--- src/rtl/mem_wb_pipe.sv ---
// MEM/WB pipeline register with a valid/ready handshake, a one-entry skid buffer and a synchronous flush.
// Define MEMWB_FWD_EN to add the fwd_en/fwd_rn/fwd_data forwarding ports, driven from the output register.
module mem_wb_pipe #(
  parameter int DATA_W = 32,
  parameter int RN_W   = 5
) (
  input  logic              clk,
  input  logic              rst,
  input  logic              flush,
  input  logic              in_valid,
  output logic              in_ready,
  input  logic              mwregin,
  input  logic              mm2regin,
  input  logic              mwmemin,
  input  logic [DATA_W-1:0] maluin,
  input  logic [RN_W-1:0]   mrnin,
  input  logic [DATA_W-1:0] diin,
  output logic              out_valid,
  input  logic              out_ready,
  output logic              mwreg,
  output logic              mm2reg,
  output logic              mwmem,
  output logic [DATA_W-1:0] malu,
  output logic [RN_W-1:0]   mrn,
  output logic [DATA_W-1:0] di
`ifdef MEMWB_FWD_EN
  ,
  output logic              fwd_en,
  output logic [RN_W-1:0]   fwd_rn,
  output logic [DATA_W-1:0] fwd_data
`endif
);

  typedef struct packed {
    logic              wreg;
    logic              m2reg;
    logic              wmem;
    logic [DATA_W-1:0] alu;
    logic [RN_W-1:0]   rn;
    logic [DATA_W-1:0] di;
  } beat_t;

  beat_t in_beat;
  beat_t o_q;
  beat_t s_q;
  logic  o_v;
  logic  s_v;
  logic  in_xfer;
  logic  o_load;

  assign in_beat = {mwregin, mm2regin, mwmemin, maluin, mrnin, diin};

  // in_ready comes straight from the skid flag, so it has no path from in_valid or out_ready.
  assign in_ready = !s_v;
  assign in_xfer  = in_valid && !s_v;
  assign o_load   = !o_v || out_ready;

  always_ff @(posedge clk) begin
    // NOTE: non-blocking assignments keep every register sampling pre-edge values, whatever the statement order.
    if (rst) begin
      // NOTE: the data fields are reset as well, so the outputs read zero after reset rather than stale contents.
      o_v <= 1'b0;
      s_v <= 1'b0;
      o_q <= '0;
      s_q <= '0;
    end else if (flush) begin
      o_v <= 1'b0;
      s_v <= 1'b0;
    end else if (o_load) begin
      // The skid entry is older than anything arriving now, so it drains first.
      if (s_v) begin
        o_q <= s_q;
        o_v <= 1'b1;
        s_v <= in_xfer;
        if (in_xfer) s_q <= in_beat;
      end else begin
        o_v <= in_xfer;
        if (in_xfer) o_q <= in_beat;
      end
    end else if (in_xfer) begin
      s_q <= in_beat;
      s_v <= 1'b1;
    end
  end

  // Write-side controls are gated so a bubble never writes the register file or memory.
  assign out_valid = o_v;
  assign mwreg     = o_q.wreg  && o_v;
  assign mm2reg    = o_q.m2reg && o_v;
  assign mwmem     = o_q.wmem  && o_v;
  assign malu      = o_q.alu;
  assign mrn       = o_q.rn;
  assign di        = o_q.di;

`ifdef MEMWB_FWD_EN
  assign fwd_en   = o_v && o_q.wreg && (o_q.rn != '0);
  assign fwd_rn   = o_q.rn;
  assign fwd_data = o_q.m2reg ? o_q.di : o_q.alu;
`endif

endmodule

--- config.mk ---
export PLATFORM = asap7
export DESIGN_NAME = mem_wb_pipe
export DESIGN_NICKNAME = d
export VERILOG_FILES = /design/src/rtl/mem_wb_pipe.sv
export SDC_FILE = /design/constraint.sdc
export NUM_CORES = 1
export LEC_CHECK = 0
export ABC_AREA = 1
export CAP_MARGIN = 20
export CORE_MARGIN = 0.5
export CORE_UTILIZATION = 60
export CORNER = TC
export CTS_BUF_LIST = BUFx16f_ASAP7_75t_R
export DETAILED_ROUTE_END_ITERATION = 8
export DONT_BUFFER_PORTS = 1
export HOLD_SLACK_MARGIN = 15.0
export PLACE_DENSITY_LB_ADDON = 0.1
export RECOVER_POWER = 50
export SYNTH_ARGS = -nofsm -noshare
export SYNTH_HDL_FRONTEND = slang
export SYNTH_SLANG_ARGS = --single-unit
--- constraint.sdc ---
# times in ps, capacitances in fF
create_clock -name clk -period 310 [get_ports clk]
set_input_delay 62 -clock clk [delete_from_list [all_inputs] [get_ports clk]]
set_output_delay 62 -clock clk [all_outputs]
set_load 3 [all_outputs]
==> results.md, run 1 <==
- Fraction of layout instances using a drive strength above 1: 0.138
- Type of element launching the critical path: register
- Worst ir drop on vdd: between 4000 and 5000 uV
- Fin crit period: between 200 and 300 ps
- Status: completed
- Floorplan Core Area: 213 um^2
- Top-area cell type share of the netlist area: 0.331
- Initial Util: 0.606
- CTS buffer count: 17
- Count of different cell masters after synthesis: 16
- Number of global-route vias before repair: just under 8000
- First-pass GRT wire length: between 3 and 4 mm
- RSZ-0062 raised after global routing: false
- Number of diodes: 0
- Area Growth Syn to Fin: 5.07%
- Kind of critical path: register to register
- Proportion of synthesized chip area in sequential cells: 0.331
- Clock tree root driver cell: BUFx16f_ASAP7_75t_R
- Area of the multi-input gates: just under 70 um^2
- CP max FO: 42
- Max-Slew Margin vs Limit: 0.347
- Fillers: 1133
- Routability-driven placement congestion ratio: approximately 0.53
- Total wirelength of the detailed-routed design: approximately 2.4 mm
- Required time reported for the critical path endpoint: around 360 ps
- Wire length on M4: 240 um
- Buffer depth of the longest clock path: 2
- Power consumption: 1.45 mW
- Power density of the placed cells: between 10000 and 15000 mW/mm^2
- Clock latency of the later-clocked register in the worst-skew pair: between 50 and 60 ps
- Count of H-tree levels built during CTS: 4
- Total iterations of the first detailed-routing run: 3
- Count of state elements after synthesis: approximately 150
- CTS sink cnt: about 150
- Cell Count Post-Placement: around 1000
- Arrival time at the worst endpoint: between 300 and 400 ps
- Final setup viols: 0
- Clock edge transition at the registers on the reported setup and hold paths: 11 ps
- Highest Clock Rate: between 3 and 4 GHz
- Kind of end point of the critical path: register
- Average cell area after synthesis: about 0.12 um^2
- Pin count of the biggest net entering global routing: 85
- Average wire length per cell after detail routing: roughly 2.1 um
- Dominant cells by area after synthesis: DFFHQNx1_ASAP7_75t_R, OAI21x1_ASAP7_75t_R, AOI21x1_ASAP7_75t_R
- Final Hold Vio Count: 0
- Worst Tran Pin Value: about 210 ps
- FF+latch area: ~43 um^2
- GRT Util Overall: 0.122
- Post-synthesis instance area: between 100 and 150 um^2
- Gate Count Post-Synth: 1040
- Post-detailed-route via-to-cell ratio: approximately 7.2
- Placed standard-cell area: roughly 120 um^2
- Area of all placed cells without fillers: around 140 um^2
- Worst setup skew after layout: just under 6 ps
- Vertical die dimension: between 15 and 20 um
- Yosys synthesis warning count: 1
- Placement Rows: 54
- Overflow left after global routing: 0
- Overall die area: roughly 240 um^2
- Number of port buffers: 0
- Clock tree from TritonCTS: built
- Path category of the worst min-delay check: input pin to register
- Via count: 8168
- Syn nets: roughly 1100
- Slew Viols, Final: 0
- Final total negative setup slack: 0 ps
- I/O pin count: ~150
- M3 WL post-DR: approximately 1.2 mm
- 1st-iter DRT viols: between 100 and 150
- Die width: about 16 um
- Routed M2 length: ~860 um
- Post-detailed-route count of antenna-violating nets: 0
- # Max-Cap Violations: 0
- Final clock period utilization by the worst path: 0.925
- Dpl hpwl: 1.40 mm
- Final net count: approximately 1100
- # DRC: 0
- Dominant cell type by area after synthesis: DFFHQNx1_ASAP7_75t_R
- Final instance count without filler cells: around 1100
- Pleak: 110 nW
-- cell type report --
type,count,area share
inverters,149,0.0482
repair buffers,107,0.0647
clock inverters,11,0.00549
multi-input cells,589,0.498
clock buffers,19,0.0450
well taps,108,0.0233
flip-flops and latches,146,0.315
-- metal layers --
layer	vias up	track usage	part of all wire
M3	463	0.250	0.50
M4	99	0.0420	0.10
M6	0	0	0
M7	-	0	0
M1	3201	-	-
M2	4405	0.270	0.36
M5	0	0.0328	0.036
-- logic make-up (layout without fill, tap and decap cells) --
kind of cell,after synthesis,after routing,synth area share
buffers and inverters,305,286,0.146
AO/OA/AOI/OAI,362,362,0.328
AND/OR/NAND/NOR,227,227,0.196
flip-flops,146,146,0.331
-- critical path, cell delays in order (launching register included) --
cell                  delay [ps]
DFFHQNx3_ASAP7_75t_R          82
BUFx3_ASAP7_75t_R             71
NAND2x1_ASAP7_75t_R           46
OAI21x1_ASAP7_75t_R           18
NAND2x1_ASAP7_75t_R           21
AOI21x1_ASAP7_75t_R           13
-- Yosys cell counts (all sizes together) --
cell type,n
BUF,156
AOI21,144
AND4,1
OA211,1
DFFHQN,146
INV,149
NAND2,147
NAND3,72
OAI21,217
NOR2,7
-- final timing paths --
kind         cells past startpoint    start  slack (ps)  endpoint
max reg2reg                      5      s_v          23  malu[27]
max                              5      s_v          23  malu[27]
min                              2    flush          21       s_v
min reg2reg                      3  o_q[71]          67   o_q[71]
-- stage by stage --
step / worst slack, ps / utilization / hold WS [ps]
floorplan: 67.2 / - / 61.8
global placement: 49.5 / 0.573 / 66.3
detailed placement: 45.3 / 0.573 / 65.7
CTS: 31.5 / 0.637 / 16.2
global route: 10.9 / 0.637 / 17.2
finish: 23.1 / 0.637 / 20.8
-- what timing repair did --
| action | CTS | global route |
|---|---|---|
| setup buffers | 0 | 0 |
| endpoints found under the hold margin | 116 | 0 |
| setup endpoints to repair | 0 | 0 |
| hold buffers | 92 | 0 |
-- cell usage in the layout (no fill, tap or decap), drive strengths merged --
cell      n
OAI21   217
INV     160
NAND2   147
DFFHQN  146
AOI21   144
BUF     126
NAND3    72
NOR2      7
OA211     1
AND4      1
-- power breakdown --
group	total (mW)	internal (mW)	switching, mW	leakage (nW)
sequential	0.590	0.584	0.00576	32.3
combinational	0.178	0.0489	0.129	67.7
clock	0.680	0.428	0.252	10.5
total	1.45	1.06	0.386	110
-- sequential cells by signal, indices dropped and copies added (netlist names) --
signal / count
mrn: 5
malu: 32
di: 32
o_q: 3
s_q: 72
out_valid: 1
s_v: 1
Power figures use the tool's default switching activity.
==> inputs of run 2 (changes only) <==
--- a/config.mk
+++ b/config.mk
@@ -7,8 +7,10 @@
 export LEC_CHECK = 0
 export ABC_AREA = 1
 export CAP_MARGIN = 20
+export CELL_PAD_IN_SITES_DETAIL_PLACEMENT = 1
+export CELL_PAD_IN_SITES_GLOBAL_PLACEMENT = 2
 export CORE_MARGIN = 0.5
-export CORE_UTILIZATION = 60
+export CORE_UTILIZATION = 41
 export CORNER = TC
 export CTS_BUF_LIST = BUFx16f_ASAP7_75t_R
 export DETAILED_ROUTE_END_ITERATION = 8
@@ -16,6 +18,7 @@
 export HOLD_SLACK_MARGIN = 15.0
 export PLACE_DENSITY_LB_ADDON = 0.1
 export RECOVER_POWER = 50
+export SKIP_LAST_GASP = 1
 export SYNTH_ARGS = -nofsm -noshare
 export SYNTH_HDL_FRONTEND = slang
 export SYNTH_SLANG_ARGS = --single-unit
==> run 2 against run 1 <==
- cell count is 0.35% higher
- flip-flop and latch count unchanged
- power rose by 4.0%
- utilization decreased by 20 points
- non-clock buffer count decreased by 19
- via count grew 0.47%
==> results.md, run 2 (synthesis gave the netlist of run 1 again) <==
- Status: completed
- Required time reported for the critical path endpoint: approximately 360 ps
- Post-detailed-route via-to-cell ratio: a little over 7
- Buffer depth of the longest clock path: 2
- Total wirelength of the detailed-routed design: between 2 and 3 mm
- Most frequent standard cell in the layout excluding fill and tap cells: OAI21x1_ASAP7_75t_R
- Routability-driven placement congestion ratio: between 0.5 and 0.6
- Post-detailed-route count of antenna-violating nets: 0
- Wire length on M4: 210 um
- Placement Setup Slack: 48.4 ps
- Final clock period utilization by the worst path: 0.922
- Clock tree root driver cell: BUFx16f_ASAP7_75t_R
- Pleak: approximately 110 nW
- Fin crit period: 286 ps
- # Max-Cap Violations: 0
- Flip-flop count of the largest register, all copies and words added: 72
- Floorplan Core Area: between 300 and 400 um^2
- Average wire length per cell after detail routing: ~2.4 um
- Clock edge transition at the registers on the reported setup and hold paths: about 13 ps
- Vertical die dimension: approximately 19 um
- Overall die area: between 300 and 400 um^2
- FF+latch area: ~43 um^2
- Final total negative setup slack: 0 ps
- Max incr delay on CP: approximately 76 ps
- Clock tree from TritonCTS: built
- 1st-iter DRT viols: 86
- CP max FO: 74
- Pin count of the biggest net entering global routing: 90
- Die width: between 15 and 20 um
- Slew Viols, Final: 0
- Most used cells in the layout excluding fill and tap cells: OAI21x1_ASAP7_75t_R, INVx1_ASAP7_75t_R, NAND2x1_ASAP7_75t_R, DFFHQNx1_ASAP7_75t_R, AOI21x1_ASAP7_75t_R
- Final core utilization: 0.437
- Final Hold Vio Count: 0
- # DRC: 0
- Max-Slew Margin vs Limit: 0.421
- Routed M2 length: approximately 1.1 mm
- Worst Tran Pin Value: ~190 ps
- Number of port buffers: 0
- Total iterations of the first detailed-routing run: 4
- Fraction of layout instances using a drive strength above 1: 0.123
- Placement Rows: 65
- Kind of end point of the critical path: register
- First-pass GRT wire length: about 4.3 mm
- Kind of critical path: register to register
- Clock latency of the later-clocked register in the worst-skew pair: between 60 and 70 ps
- Initial Util: 0.416
- M3 WL post-DR: 1.34 mm
- Register with the most flip-flops: s_q
- Post CTS Setup Buffer Count: 0
- Number of diodes: 0
- Dpl hpwl: ~1.6 mm
- Power density of the placed cells: approximately 11000 mW/mm^2
- Area of all placed cells without fillers: 135 um^2
- Area of the multi-input gates: between 60 and 70 um^2
- CTS sink cnt: 146
- Worst setup skew after layout: 5.58 ps
- Worst ir drop on vdd: ~5500 uV
- Number of global-route vias before repair: between 8000 and 9000
- Via count: 8206
- GRT Util Overall: 0.0986
- Final worst hold slack: 22.6 ps
- Area Growth Syn to Fin: 5.18%
- Fillers: roughly 1900
- Arrival time at the worst endpoint: roughly 330 ps
- Placed standard-cell area: between 100 and 150 um^2
- Overflow left after global routing: 0
- Final setup viols: 0
- Worst path setup slack after routing: around 24 ps
- Chain of cells forming the critical path: NOR2x1 > BUFx10 > NAND3x1 > AOI21x1
- Path category of the worst min-delay check: input pin to register
- RSZ-0062 raised after global routing: false
- Count of H-tree levels built during CTS: 4
- Highest Clock Rate: approximately 3.5 GHz
- Standard cell with the maximum stage delay on the critical path: DFFHQNx1_ASAP7_75t_R
- Type of element launching the critical path: register
- I/O pin count: about 150
- Final net count: 1068
- CTS buffer count: 17
[run 2: cell count changes in the layout (fill, tap and decap cells not counted), sizes merged]
cell	change
BUF	-17
INV	-1
[run 2: final cells by class]
cell class	instances	share of cell area
flip-flops and latches	146	0.314
clock buffers	21	0.0497
inverters	149	0.0481
multi-input cells	589	0.498
clock inverters	10	0.00581
repair buffers	88	0.0555
well taps	130	0.0280
[run 2: path summary, 6_finish.rpt]
path / start / to / slack (ps) / cells after the start
max reg2reg: out_valid / s_q[1] / 24 / 4
min reg2reg: o_q[71] / o_q[71] / 68 / 3
max: out_valid / s_q[1] / 24 / 4
min: rst / s_q[0] / 23 / 1
[run 2: critical path: cells and delay by family, from the launching register on]
| family | cells | cell delay (ps) |
|---|---|---|
| AOI/OAI and AO/OA | 1 | 14 |
| buffers and inverters | 1 | 56 |
| and+or+nand+nor | 2 | 88 |
| DFF | 1 | 76 |
[run 2: through the flow]
step,instances,power (mW)
floorplan,1040,0.768
global placement,1027,0.747
detailed placement,1027,0.748
CTS,1133,1.52
global route,1133,1.54
finish,1133,1.51
[run 2: metal layers]
metal  global-route usage  share of wire
M5                 0.0228          0.035
M2                  0.218           0.39
M6                      0              0
M7                      0              0
M3                  0.205           0.49
M4                 0.0338          0.077
[run 2: what timing repair did]
item	4_1_cts	5_1_grt
hold endpoints to repair	109	0
hold buffers	75	0
endpoints found under the setup margin	0	11
[run 2: power by group]
group | internal (mW) | switching, mW
Sequential | 0.584 | 0.00563
Combinational | 0.0479 | 0.125
Clock | 0.474 | 0.270
Total | 1.11 | 0.400
